## src/rtl/uart_tx_arbiter_if.sv

```systemverilog
// Handshake bundle between byte sources, the round-robin arbiter and the UART serializer.
// The master side drives the requests; the arbiter sits on the slave side.
interface uart_tx_arbiter_if #(
  parameter int NUM_REQ    = 4,
  parameter int WORD_WIDTH = 8
);
  localparam int ID_W = $clog2(NUM_REQ);

  logic [NUM_REQ-1:0]            req_valid;
  logic [NUM_REQ*WORD_WIDTH-1:0] req_data;
  logic [NUM_REQ-1:0]            req_ready;
  logic                          tx_data_valid;
  logic [WORD_WIDTH-1:0]         tx_data_in;
  logic [ID_W-1:0]               grant_id;
  logic                          busy;

  modport master (
    output req_valid, req_data,
    input  req_ready, tx_data_valid, tx_data_in, grant_id, busy
  );

  modport slave (
    input  req_valid, req_data,
    output req_ready, tx_data_valid, tx_data_in, grant_id, busy
  );
endinterface

```

## src/rtl/uart_tx_arbiter.sv

```systemverilog
// Round-robin arbiter sharing one UART transmit serializer between NUM_REQ byte sources.
// The serializer has no ready, so each frame is paced by an internal hold counter.
module uart_tx_arbiter #(
  parameter int NUM_REQ    = 4,
  parameter int WORD_WIDTH = 8,
  parameter int BAUD_RATE  = 115200,
  parameter int CLK_RATE   = 100000000,
  parameter int GAP_CYCLES = 0
) (
  input  logic             clock,
  input  logic             rst,
  uart_tx_arbiter_if.slave bus
);
  localparam int BAUD_DIV    = CLK_RATE / BAUD_RATE;
  localparam int HOLD_CYCLES = (WORD_WIDTH + 4) * BAUD_DIV + GAP_CYCLES + 1;
  localparam int CNT_W       = (HOLD_CYCLES > 1) ? $clog2(HOLD_CYCLES) : 1;
  localparam int ID_W        = $clog2(NUM_REQ);
  localparam logic [CNT_W-1:0] CNT_LAST = CNT_W'(HOLD_CYCLES - 1);

  typedef enum logic [1:0] {
    IDLE  = 2'd0,
    ISSUE = 2'd1,
    HOLD  = 2'd2
  } state_t;

  state_t                state_reg, state_next;
  logic [CNT_W-1:0]      hold_cnt_reg, hold_cnt_next;
  logic [ID_W-1:0]       last_grant_reg, last_grant_next;
  logic [ID_W-1:0]       grant_id_reg, grant_id_next;
  logic [WORD_WIDTH-1:0] tx_data_reg, tx_data_next;
  logic [WORD_WIDTH-1:0] req_word [NUM_REQ];
  logic [NUM_REQ-1:0]    ready_vec;
  logic [ID_W-1:0]       winner;
  logic                  winner_found;

  generate
    for (genvar gi = 0; gi < NUM_REQ; gi++) begin : g_word
      assign req_word[gi] = bus.req_data[gi*WORD_WIDTH +: WORD_WIDTH];
    end
  endgenerate

  // base + offset with offset in 1..NUM_REQ never exceeds 2*NUM_REQ-1, so one subtraction wraps it.
  function automatic logic [ID_W-1:0] rr_index(input logic [ID_W-1:0] base, input int offset);
    int sum;
    sum = int'(base) + offset;
    if (sum >= NUM_REQ) begin
      sum = sum - NUM_REQ;
    end
    return ID_W'(sum);
  endfunction

  always_comb begin
    winner       = '0;
    winner_found = 1'b0;
    for (int k = 1; k <= NUM_REQ; k++) begin
      if (!winner_found && bus.req_valid[rr_index(last_grant_reg, k)]) begin
        winner       = rr_index(last_grant_reg, k);
        winner_found = 1'b1;
      end
    end
  end

  always_comb begin
    state_next      = state_reg;
    hold_cnt_next   = hold_cnt_reg;
    last_grant_next = last_grant_reg;
    grant_id_next   = grant_id_reg;
    tx_data_next    = tx_data_reg;
    ready_vec       = '0;
    unique case (state_reg)
      IDLE: begin
        // Ready is masked during reset so no word is consumed by an edge that discards it.
        if (winner_found && !rst) begin
          ready_vec[winner] = 1'b1;
          tx_data_next      = req_word[winner];
          last_grant_next   = winner;
          grant_id_next     = winner;
          state_next        = ISSUE;
        end
      end
      ISSUE: begin
        hold_cnt_next = '0;
        state_next    = HOLD;
      end
      HOLD: begin
        if (hold_cnt_reg == CNT_LAST) begin
          state_next = IDLE;
        end else begin
          hold_cnt_next = hold_cnt_reg + CNT_W'(1);
        end
      end
      default: begin
        state_next = IDLE;
      end
    endcase
  end

  always_ff @(posedge clock) begin
    if (rst) begin
      state_reg      <= IDLE;
      hold_cnt_reg   <= '0;
      last_grant_reg <= ID_W'(NUM_REQ - 1);
      grant_id_reg   <= '0;
      tx_data_reg    <= '0;
    end else begin
      state_reg      <= state_next;
      hold_cnt_reg   <= hold_cnt_next;
      last_grant_reg <= last_grant_next;
      grant_id_reg   <= grant_id_next;
      tx_data_reg    <= tx_data_next;
    end
  end

  assign bus.req_ready     = ready_vec;
  assign bus.tx_data_valid = (state_reg == ISSUE);
  assign bus.busy          = (state_reg != IDLE);
  assign bus.tx_data_in    = tx_data_reg;
  assign bus.grant_id      = grant_id_reg;
endmodule

```

## src/flat_wrapper.sv

```systemverilog
// flat-port wrapper written by rule: the top's interface ports become plain ports
module uart_tx_arbiter_flat 
#(
  parameter int NUM_REQ    = 4,
  parameter int WORD_WIDTH = 8,
  parameter int BAUD_RATE  = 115200,
  parameter int CLK_RATE   = 100000000,
  parameter int GAP_CYCLES = 0
)
  (clock, rst, bus_req_valid, bus_req_data, bus_req_ready, bus_tx_data_valid, bus_tx_data_in, bus_grant_id, bus_busy);
  uart_tx_arbiter_if #(.NUM_REQ(NUM_REQ), .WORD_WIDTH(WORD_WIDTH)) bus_i ();
  input  logic clock;
  input  logic rst;
  input wire logic [$bits(bus_i.req_valid)-1:0] bus_req_valid;
  input wire logic [$bits(bus_i.req_data)-1:0] bus_req_data;
  output wire logic [$bits(bus_i.req_ready)-1:0] bus_req_ready;
  output wire logic [$bits(bus_i.tx_data_valid)-1:0] bus_tx_data_valid;
  output wire logic [$bits(bus_i.tx_data_in)-1:0] bus_tx_data_in;
  output wire logic [$bits(bus_i.grant_id)-1:0] bus_grant_id;
  output wire logic [$bits(bus_i.busy)-1:0] bus_busy;
  assign bus_i.req_valid = bus_req_valid;
  assign bus_i.req_data = bus_req_data;
  assign bus_req_ready = bus_i.req_ready;
  assign bus_tx_data_valid = bus_i.tx_data_valid;
  assign bus_tx_data_in = bus_i.tx_data_in;
  assign bus_grant_id = bus_i.grant_id;
  assign bus_busy = bus_i.busy;
  uart_tx_arbiter #(.NUM_REQ(NUM_REQ), .WORD_WIDTH(WORD_WIDTH), .BAUD_RATE(BAUD_RATE), .CLK_RATE(CLK_RATE), .GAP_CYCLES(GAP_CYCLES)) u_core (.clock(clock), .rst(rst), .bus(bus_i));
endmodule
```

## config.mk

```make
export PLATFORM = ihp-sg13g2
export DESIGN_NAME = uart_tx_arbiter_flat
export DESIGN_NICKNAME = d
export VERILOG_FILES = /design/src/rtl/uart_tx_arbiter_if.sv /design/src/rtl/uart_tx_arbiter.sv /design/src/flat_wrapper.sv
export SDC_FILE = /design/constraint.sdc
export NUM_CORES = 1
export LEC_CHECK = 0
export ABC_AREA = 1
export BUFFER_PORTS_ARGS = -buffer_cell sg13g2_buf_2
export CAP_MARGIN = 40
export CORE_AREA = 20 20 111 114
export CTS_BUF_LIST = sg13g2_buf_4 sg13g2_buf_8
export CTS_CLUSTER_SIZE = 7
export DETAILED_ROUTE_END_ITERATION = 10
export DIE_AREA = 0 0 131 134
export MAX_ROUTING_LAYER = Metal4
export PLACE_DENSITY = 0.64
export SETUP_SLACK_MARGIN = 0.1
export SLEW_MARGIN = 20
export SYNTH_ARGS = -nofsm -noshare
export SYNTH_HDL_FRONTEND = slang
export SYNTH_SLANG_ARGS = --single-unit
export TNS_END_PERCENT = 1
```

## constraint.sdc

```tcl
create_clock -name clock -period 1.3 [get_ports clock]
set_input_delay 0.195 -clock clock [delete_from_list [all_inputs] [get_ports clock]]
set_output_delay 0.195 -clock clock [all_outputs]
set_load 0.01 [all_outputs]
```

==> metrics.yaml, run 1 <==
status: "finished, violations left"
violations: "negative setup slack"
combPwrFrac_pct: 57.0
timing.rr.end: "u_core.bus.tx_data_in[4]"
start_kind: "register"
hold_ws_ns: 0.182
htreeDepth: 2
fp.dieH_um: 134
tritoncts: "done"
switching_power_w: 0.00148
yosysTopAreaCellShare_pct: 38.5
timing.final.ws_setup_ns: -0.242
drt_iter0_markers: 127
synth_cells: 280
fillerInstances: 467
cts_inserted_buffers: 5
p_int_w: 0.00271
drv_cap: 0
clkSinkCount: 28
max_slew_margin_pct: 89.1
final_cell_count_no_fill: 428
coreArea_um2: 8230
port-buffer-count: 53
setup-tns-final_ns: -2.43
end_kind: "output port"
hp-class: "input port to register"
area_growth_pct: 39.4
post_drt_wl_per_cell_um: 18.8
largest_reg_flops: 14
crit_family: "buffers and inverters"
grt_max_degree: 9
cp_slowest_stage_delay_ns: 0.24
drive_above_1_share_pct: 34.3
start_util_pct: 43.3
critPathMaxFanout: 6
r2r_cells: 16
synth_top_cell_by_area: "dfrbpq_1"
crit_top_cell: "buf_2"
path_buf_inv: 5
die_w_um: 131
rows: 24
seqPwrFrac_pct: 35.2
final_util_pct: 60.4
dp_cells: 406
yosys_warnings: 1
worstPathRequired_ns: 1.11
grt_pass1_vias: 2208
place_hpwl_mm: 6.53
cp_slowest_cell: "dfrbpq_2"
ant_nets: 0
yosysUniqueCellTypes: 31
vias: 2161
finalSetupViolations: 13
multiInputGateArea_um2: 1930
n_tap_cell: 0
worst_pin_slew_ns: 0.273
seq_area_um2: 1380
skew_ns: 0.00796
arrival_ns: 1.35
syn_avg_cell_area_um2: 12.7
pre_cts_ws_ns: -0.172
fmax_mhz: 649
antennaDiodeCount: 0
gp_congestion: 0.726
drv_fanout: 0
die-area_um2: 17600
synth-seq-area-share_pct: 38.5
min_period_ns: 1.54
final_nets: 465
final.period_utilization_pct: 119
layout_commonest_cell: "buf_2"
critPathCapture: "bus_req_ready[0]"
root_buffer: "buf_4"
wirelength_mm: 8.04
final_cell_mix: "69 x buf_2, 45 x nand2_1, 43 x buf_1"
remaining_drc_errors: 0
power_density_nw_per_um2: 844
swShare_pct: 35.3
grt_pass1_wl_mm: 12.8
clkLatencyLatePin_ns: 0.20
viasPerCell: 5.05
ys_seq_elements: 28
rsz0062_at_grt: "true"
path_cells: "buf_8, nand2_1, nand2_2, nor2_2, buf_2, nor2_2, nand2_2, nor2b_2, nor2b_2, buf_2, buf_2, nor3_2, buf_2"
p_leak_nw: 231
synthTopCellsByArea: "dfrbpq_1 38%, nand2_1 12%, nand3_1 7.1%, inv_1 6.0%, a21oi_1 4.6%"
critical_path.startpoint: "u_core.last_grant_reg[0]"
ios: 54
ff2ff_setup_slack_ns: -0.21
slew_viol_final: 0
overflow: 0
grt_usage_pct: 8.95
finalHoldViolCount: 0
synth_area_um2: 3570
p_clk_share_pct: 7.8
antenna_found_initial: 0
crit_cells: 13
cts.clk_slew.worst_paths_ns: 0.05
peakVddDrop_mv: 11.3
timing.rr.start: "u_core.last_grant_reg[0]"
firstDrtPassIters: 4
clockBufferDepth: 2
crit_type: "register to output port"
cells by family (layout without fill, tap and decap cells):
group,Yosys count,after routing,share of synthesized area (%)
buf+inv,49,170,10.6
flops,28,28,38.5
compound gates,35,35,9.61
other cells,1,28,0.204
simple gates,165,165,40.3
xor+xnor,2,2,0.814
cell type report:
| type | count | area share [%] |
|---|---|---|
| inverter | 41 | 4.82 |
| clock inverter | 3 | 0.329 |
| sequential | 28 | 27.9 |
| clock buffer | 5 | 1.46 |
| timing repair buffer | 121 | 22.6 |
| tie | 28 | 4.09 |
| multi-input combinational | 202 | 38.8 |
Yosys cell counts:
cell type and count:
nand2_1 59, inv_1 39, dfrbpq_1 28, nand3_1 28
a21oi_1 18, nor2_1 18, nor2_2 13, nor2b_1 12
nor3_1 11, nand2_2 8, o21ai_1 8, a22oi_1 5
nand2b_1 4, nand4_1 4, a21o_1 3, nor3_2 3
buf_2 2, buf_4 2, buf_8 2, nand3b_1 2
a221oi_1 1, buf_1 1, buf_16 1, inv_2 1
inv_4 1, nor2b_2 1, nor4_1 1, or2_1 1
tiehi 1, xnor2_1 1, xor2_1 1
through the flow:
stage                     instance area [um^2]  power (W)
after floorplan                           3770    0.00274
after global placement                    4560    0.00344
after detailed placement                  4560    0.00347
after CTS                                 4830    0.00404
after global routing                      4970    0.00449
final                                     4970    0.00419
how the worst min path moves through the flow:
stage | startpoint | to | cells past startpoint
floorplan | u_core.hold_cnt_reg[0] | u_core.hold_cnt_reg[0] | 1
global placement | u_core.bus.grant_id[1] | u_core.bus.grant_id[1] | 2
detailed placement | u_core.bus.grant_id[0] | u_core.bus.grant_id[0] | 2
CTS | rst | u_core.hold_cnt_reg[1] | 2
global route | rst | u_core.hold_cnt_reg[1] | 2
finish | rst | u_core.hold_cnt_reg[1] | 2
layer usage:
layer   global-route usage (%)  routed length (um)
Metal5                       -                   0
Metal4                       0                 183
Metal3                    10.5                3720
Metal2                    15.7                4140
power by group through the flow:
| stage | Combinational [W] | Clock (W) | Sequential (W) |
|---|---|---|---|
| CTS | 0.00222 | 0.000340 | 0.00148 |
| finish | 0.00239 | 0.000326 | 0.00148 |
| global placement | 0.00195 | 0 | 0.00149 |
| detailed placement | 0.00198 | 0 | 0.00149 |
| global route | 0.00263 | 0.000372 | 0.00149 |
| floorplan | 0.00124 | 0 | 0.00150 |
repair_timing:
action / 4_1_cts / 5_1_grt
endpoints found under the setup margin: 19 / 22
hold buffers: 0 / 0
pin swaps: 16 / 18
setup buffers: 9 / 5
resized for setup: 29 / 25
Note: power is estimated with default switching activity, not from simulation.
==> run 2, diff against run 1 <==
--- a/config.mk
+++ b/config.mk
@@ -6,15 +6,15 @@
 export NUM_CORES = 1
 export LEC_CHECK = 0
 export ABC_AREA = 1
-export BUFFER_PORTS_ARGS = -buffer_cell sg13g2_buf_2
 export CAP_MARGIN = 40
 export CORE_AREA = 20 20 111 114
 export CTS_BUF_LIST = sg13g2_buf_4 sg13g2_buf_8
 export CTS_CLUSTER_SIZE = 7
 export DETAILED_ROUTE_END_ITERATION = 10
 export DIE_AREA = 0 0 131 134
+export DONT_BUFFER_PORTS = 1
 export MAX_ROUTING_LAYER = Metal4
-export PLACE_DENSITY = 0.64
+export PLACE_DENSITY = 0.56
 export SETUP_SLACK_MARGIN = 0.1
 export SLEW_MARGIN = 20
 export SYNTH_ARGS = -nofsm -noshare
==> metrics.yaml, run 2 (synthesis results as in run 1) <==
status: "finished, violations left"
violations: "negative setup slack"
die-area_um2: 17600  # unchanged
n_tap_cell: 0  # unchanged
drv_cap: 0  # unchanged
hp-class: "input port to register"
start_kind: "register"
fin_area_um2: 4500  # -9.5%
root_buffer: "buf_4"
die_w_um: 131  # unchanged
final_nets: 409  # -12%
clkSinkCount: 28  # unchanged
critPathMaxFanout: 7  # +1
layout_commonest_cell: "nand2_1"
drv_fanout: 0  # unchanged
largest_reg_flops: 14  # unchanged
drive_above_1_share_pct: 24.7  # -9.6 points
p_leak_nw: 246  # +6.4%
cts.clk_slew.worst_paths_ns: 0.06  # about the same
gp_congestion: 0.684  # -5.9%
clockBufferDepth: 2  # unchanged
grt_pass1_vias: 1981  # -10%
grt_pass1_wl_mm: 12.0  # -6.0%
antenna_found_initial: 0  # unchanged
worstPathRequired_ns: 1.11  # about the same
min_path_cells: 1  # -1
wirelength_mm: 7.55  # -6.1%
power_density_nw_per_um2: 900  # +6.6%
port-buffer-count: 0  # -100%
max_slew_margin_pct: 93.2  # +4.1 points
dpl_cell_area_um2: 4030  # -11%
fmax_mhz: 655  # +1.0%
final_cell_mix: "45 x nand2_1, 41 x buf_1, 40 x inv_1"
peakVddDrop_mv: 9.93  # -12%
post_drt_wl_per_cell_um: 20.3  # +8.1%
tritoncts: "done"
timing.final.ws_setup_ns: -0.227  # +0.0152 ns
final.period_utilization_pct: 117  # -1.2 points
place_hpwl_mm: 6.14  # -5.9%
htreeDepth: 2  # unchanged
arrival_ns: 1.33  # -0.02 ns
metal4_usage_pct: 0  # unchanged
area_growth_pct: 26.2
ios: 54  # unchanged
antennaDiodeCount: 0  # unchanged
end_kind: "output port"
ant_nets: 0  # unchanged
grt_usage_pct: 8.50  # -0.46 points
final_cell_count_no_fill: 372  # -13%
slew_viol_final: 0  # unchanged
rows: 24  # unchanged
clkLatencyLatePin_ns: 0.20  # about the same
top_usage_layer: "Metal2"
remaining_drc_errors: 0  # unchanged
skew_ns: 0.00697  # -0.000989 ns
finalHoldViolCount: 0  # unchanged
start_util_pct: 43.3  # unchanged
vias: 1936  # -10%
viasPerCell: 5.20  # +3.1%
crit_type: "register to output port"
cts_inserted_buffers: 5  # unchanged
finalSetupViolations: 13  # unchanged
grt.metal3_usage_pct: 9.59  # -0.94 points
drt_iter0_markers: 112  # -12%
r2r_cells: 16  # unchanged
fp.dieH_um: 134  # unchanged
overflow: 0  # unchanged
worst_pin_slew_ns: 0.171  # -0.102 ns
grt_max_degree: 14  # +5
dp_cells: 344  # -15%
total_power_w: 0.00405  # -3.5%
postCtsHoldBufs: 0  # unchanged
metal2_usage_pct: 15.5  # -0.25 points
min_period_ns: 1.53  # -0.0152 ns
rsz0062_at_grt: "true"
coreArea_um2: 8230  # unchanged
firstDrtPassIters: 4  # unchanged
## run 2: changes by cell type in the layout (fill, tap and decap cells not counted), sizes merged
cell / delta
buf: -56
## run 2: worst paths after layout
| check | startpoint | endpoint | slack (ns) |
|---|---|---|---|
| worst max register to register | u_core.last_grant_reg[0] | u_core.bus.tx_data_in[7] | -0.18 |
| worst min-delay path | rst | u_core.hold_cnt_reg[1] | 0.04 |
| worst min register to register | u_core.hold_cnt_reg[0] | u_core.hold_cnt_reg[0] | 0.31 |
| worst max-delay path | u_core.last_grant_reg[0] | bus_req_ready[3] | -0.23 |
## run 2: what timing repair did
action / in CTS / in global routing
setup buffers: 12 / 8
pin swaps: 28 / 18
endpoints found under the setup margin: 18 / 26
resized for setup: 29 / 19
## run 2: cell type report
class,count,area [um^2]
Multi-Input combinational cell,202,1940
Timing Repair Buffer,65,650
Inverter,41,238
Clock buffer,5,72.6
Sequential cell,28,1380
Clock inverter,3,16.3
Tie cell,28,203
Fill cell,524,3730
## run 2: routing by layer
layer   up-vias  wire [um]
Metal1     1072          -
Metal2      836       4120
Metal3       28       3320
Metal4        0        109
Metal5        -          0
## run 2: metrics by stage
stage               TNS, ns  util, %  hold WS [ns]  setup slack, ns
detailed placement   -0.613     49.0         0.259           -0.107
global placement     -0.455     49.0         0.259          -0.0982
floorplan                 0        -         0.272           0.0838
global route          -4.37     54.7        0.0376           -0.372
CTS                   -1.82     53.2        0.0410           -0.208
finish                -2.28     54.7        0.0426           -0.227
## run 2: power breakdown
part	internal [W]	total, W	switching (W)
registers	0.00140	0.00153	0.000131
clock network	0.000150	0.000339	0.000189
logic	0.00106	0.00218	0.00112
total	0.00261	0.00405	0.00144
## run 2: worst max-delay path, stage by stage, from the launching register on
cell and delay, ns:
dfrbpq_2 0.26, buf_8 0.11, nand2_2 0.05, nand2_2 0.05, buf_1 0.08, buf_1 0.08, nand4_1 0.12, nand3_1 0.10
buf_8 0.09, nand2_2 0.08, nor2_2 0.11
==> run 3, diff against run 2 <==
--- a/config.mk
+++ b/config.mk
@@ -7,14 +7,14 @@
 export LEC_CHECK = 0
 export ABC_AREA = 1
 export CAP_MARGIN = 40
-export CORE_AREA = 20 20 111 114
+export CORE_AREA = 20 20 103 122
 export CTS_BUF_LIST = sg13g2_buf_4 sg13g2_buf_8
 export CTS_CLUSTER_SIZE = 7
 export DETAILED_ROUTE_END_ITERATION = 10
-export DIE_AREA = 0 0 131 134
+export DIE_AREA = 0 0 123 142
 export DONT_BUFFER_PORTS = 1
 export MAX_ROUTING_LAYER = Metal4
-export PLACE_DENSITY = 0.56
+export PLACE_DENSITY = 0.57
 export SETUP_SLACK_MARGIN = 0.1
 export SLEW_MARGIN = 20
 export SYNTH_ARGS = -nofsm -noshare
==> metrics.yaml, run 3 (synthesis results as in run 1) <==
min_period_ns: 1.51  # -0.0167 ns
min_path_cells: 1  # unchanged
p_leak_nw: 240  # -2.6%
drv_fanout: 0  # unchanged
firstDrtPassIters: 4  # unchanged
die-area_um2: 17500  # -0.50%
hp-class: "input port to register"
finalHoldViolCount: 0  # unchanged
n_tap_cell: 0  # unchanged
p_clk_share_pct: 8.5  # about the same
combPwrFrac_pct: 52.2  # -1.5 points
wl_metal4_um: 87  # -20%
cts_inserted_buffers: 5  # unchanged
seqPwrFrac_pct: 39.3  # +1.4 points
violations: "negative setup slack"
postCtsHoldBufs: 0  # unchanged
grt_pass1_wl_mm: 11.8  # -2.0%
final_cell_mix: "46 x nand2_1, 44 x buf_1, 42 x inv_1"
coreArea_um2: 8110  # -1.4%
fmax_mhz: 662  # +1.1%
max_slew_margin_pct: 93.1  # about the same
crit_type: "register to register"
grt_max_degree: 14  # unchanged
cts.clk_slew.worst_paths_ns: 0.05  # about the same
r2r_cells: 16  # unchanged
root_buffer: "buf_4"
setup-tns-final_ns: -2.26  # +0.0227 ns
drv_cap: 0  # unchanged
start_kind: "register"
rows: 26  # +8.3%
post_drt_wl_per_cell_um: 20.1  # -0.79%
overflow: 0  # unchanged
port-buffer-count: 0  # unchanged
worstPathRequired_ns: 1.37  # +0.26 ns
end_kind: "register"
start_util_pct: 43.9  # +0.62 points
area_growth_pct: 23.9
wl_metal3_mm: 2.85  # -14%
path_buf_inv: 8  # +4
clockBufferDepth: 2  # unchanged
gp_congestion: 0.678  # -0.79%
clkLatencyLatePin_ns: 0.20  # about the same
total_power_w: 0.00390  # -3.8%
place_hpwl_mm: 6.24  # +1.7%
peakVddDrop_mv: 15.5  # +56%
final_util_pct: 54.4  # -0.22 points
wirelength_mm: 7.49  # -0.79%
remaining_drc_errors: 0  # unchanged
final_nets: 409  # unchanged
cp_slowest_stage_delay_ns: 0.26  # about the same
clkSinkCount: 28  # unchanged
slew_viol_final: 0  # unchanged
htreeDepth: 2  # unchanged
drt_iter0_markers: 61  # -46%
worst_pin_slew_ns: 0.173  # +0.00226 ns
arrival_ns: 1.58  # +0.25 ns
skew_ns: 0.00536  # -0.00161 ns
layout_commonest_cell: "nand2_1"
antenna_found_initial: 0  # unchanged
drive_above_1_share_pct: 21.5  # -3.2 points
crit_family: "buffers and inverters"
switching_power_w: 0.00138  # -3.9%
p_int_w: 0.00251  # -3.7%
crit_cells: 16  # +6
largest_reg_flops: 14  # unchanged
timing.final.ws_setup_ns: -0.210  # +0.0167 ns
critPathMaxFanout: 7  # unchanged
final.period_utilization_pct: 116  # -1.3 points
metal2_length_mm: 4.55  # +11%
swShare_pct: 35.4  # -0.056 points
grt_usage_pct: 8.38  # -0.11 points
antennaDiodeCount: 0  # unchanged
top_layer: "Metal4"
fillerInstances: 523  # -0.19%
rsz0062_at_grt: "true"
crit_top_cell: "buf_1"
fp.dieH_um: 142  # +6.0%
grt_pass1_vias: 1944  # -1.9%
status: "finished, violations left"
vias: 1898  # -2.0%
ios: 54  # unchanged
finalSetupViolations: 14  # +1
cp_slowest_cell: "dfrbpq_2"
power_density_nw_per_um2: 882  # -2.0%
viasPerCell: 5.10  # -2.0%
ant_nets: 0  # unchanged
die_w_um: 123  # -6.1%
path_cells: "buf_8, xnor2_1, nor2_2, buf_1, nor2_2, nand2_2, nor2b_2, nor2b_2, buf_2, nand2_2, buf_1, buf_1, buf_1, buf_1, buf_2, o21ai_1"
tritoncts: "done"
## run 3: layer usage
layer,GRT usage [%],vias up
Metal2,17.3,801
Metal4,0,0
Metal1,-,1076
Metal5,-,-
Metal3,8.03,21
## run 3: power groups by stage
| stage | clock network (W) | logic [W] | registers (W) |
|---|---|---|---|
| after floorplan | 0 | 0.00124 | 0.00150 |
| after global placement | 0 | 0.00175 | 0.00155 |
| after detailed placement | 0 | 0.00176 | 0.00155 |
| after CTS | 0.000346 | 0.00197 | 0.00154 |
| after global routing | 0.000384 | 0.00222 | 0.00155 |
| final | 0.000331 | 0.00203 | 0.00153 |
## run 3: repair_timing
action | CTS | global route
resized for setup | 20 | 18
setup buffers | 13 | 0
pin swaps | 14 | 9
setup endpoints to repair | 18 | 25
## run 3: worst paths after layout
check	startpoint	to	slack, ns
min reg2reg	u_core.hold_cnt_reg[0]	u_core.hold_cnt_reg[0]	0.30
max reg2reg	u_core.last_grant_reg[0]	u_core.bus.grant_id[0]	-0.21
max	u_core.last_grant_reg[0]	u_core.bus.grant_id[0]	-0.21
min	rst	u_core.state_reg[1]	0.05
## run 3: worst register-to-register path: cells and delay by family, from the launching register on
family                    cells  stage delay [ns]
AOI/OAI and AO/OA             1             0.03
buffers and inverters         8             0.61
and+or+nand+nor               6             0.39
xor gates and xnor gates      1             0.09
DFF                           1             0.26
## run 3: layout make-up
cell class              instances  area [um^2]  share of cell area, %
clock inverters                 3         16.3                  0.370
tie cells                      28          203                   4.60
flip-flops and latches         28         1380                   31.3
inverters                      41          234                   5.30
repair buffers                 65          610                   13.8
clock buffers                   5         72.6                   1.64
multi-input cells             202         1900                   43.0
## run 3: metrics by stage
| stage | instance area [um^2] | hold slack (ns) | cells | setup WS, ns |
|---|---|---|---|---|
| 6_report | 4420 | 0.0495 | 372 | -0.210 |
| 5_1_grt | 4420 | 0.0400 | 372 | -0.316 |
| 4_1_cts | 4350 | 0.0502 | 372 | -0.206 |
| 3_5_place_dp | 4090 | 0.262 | 351 | -0.108 |
| 3_3_place_gp | 4090 | 0.260 | 351 | -0.0970 |
| 2_1_floorplan | 3770 | 0.272 | 307 | 0.0838 |
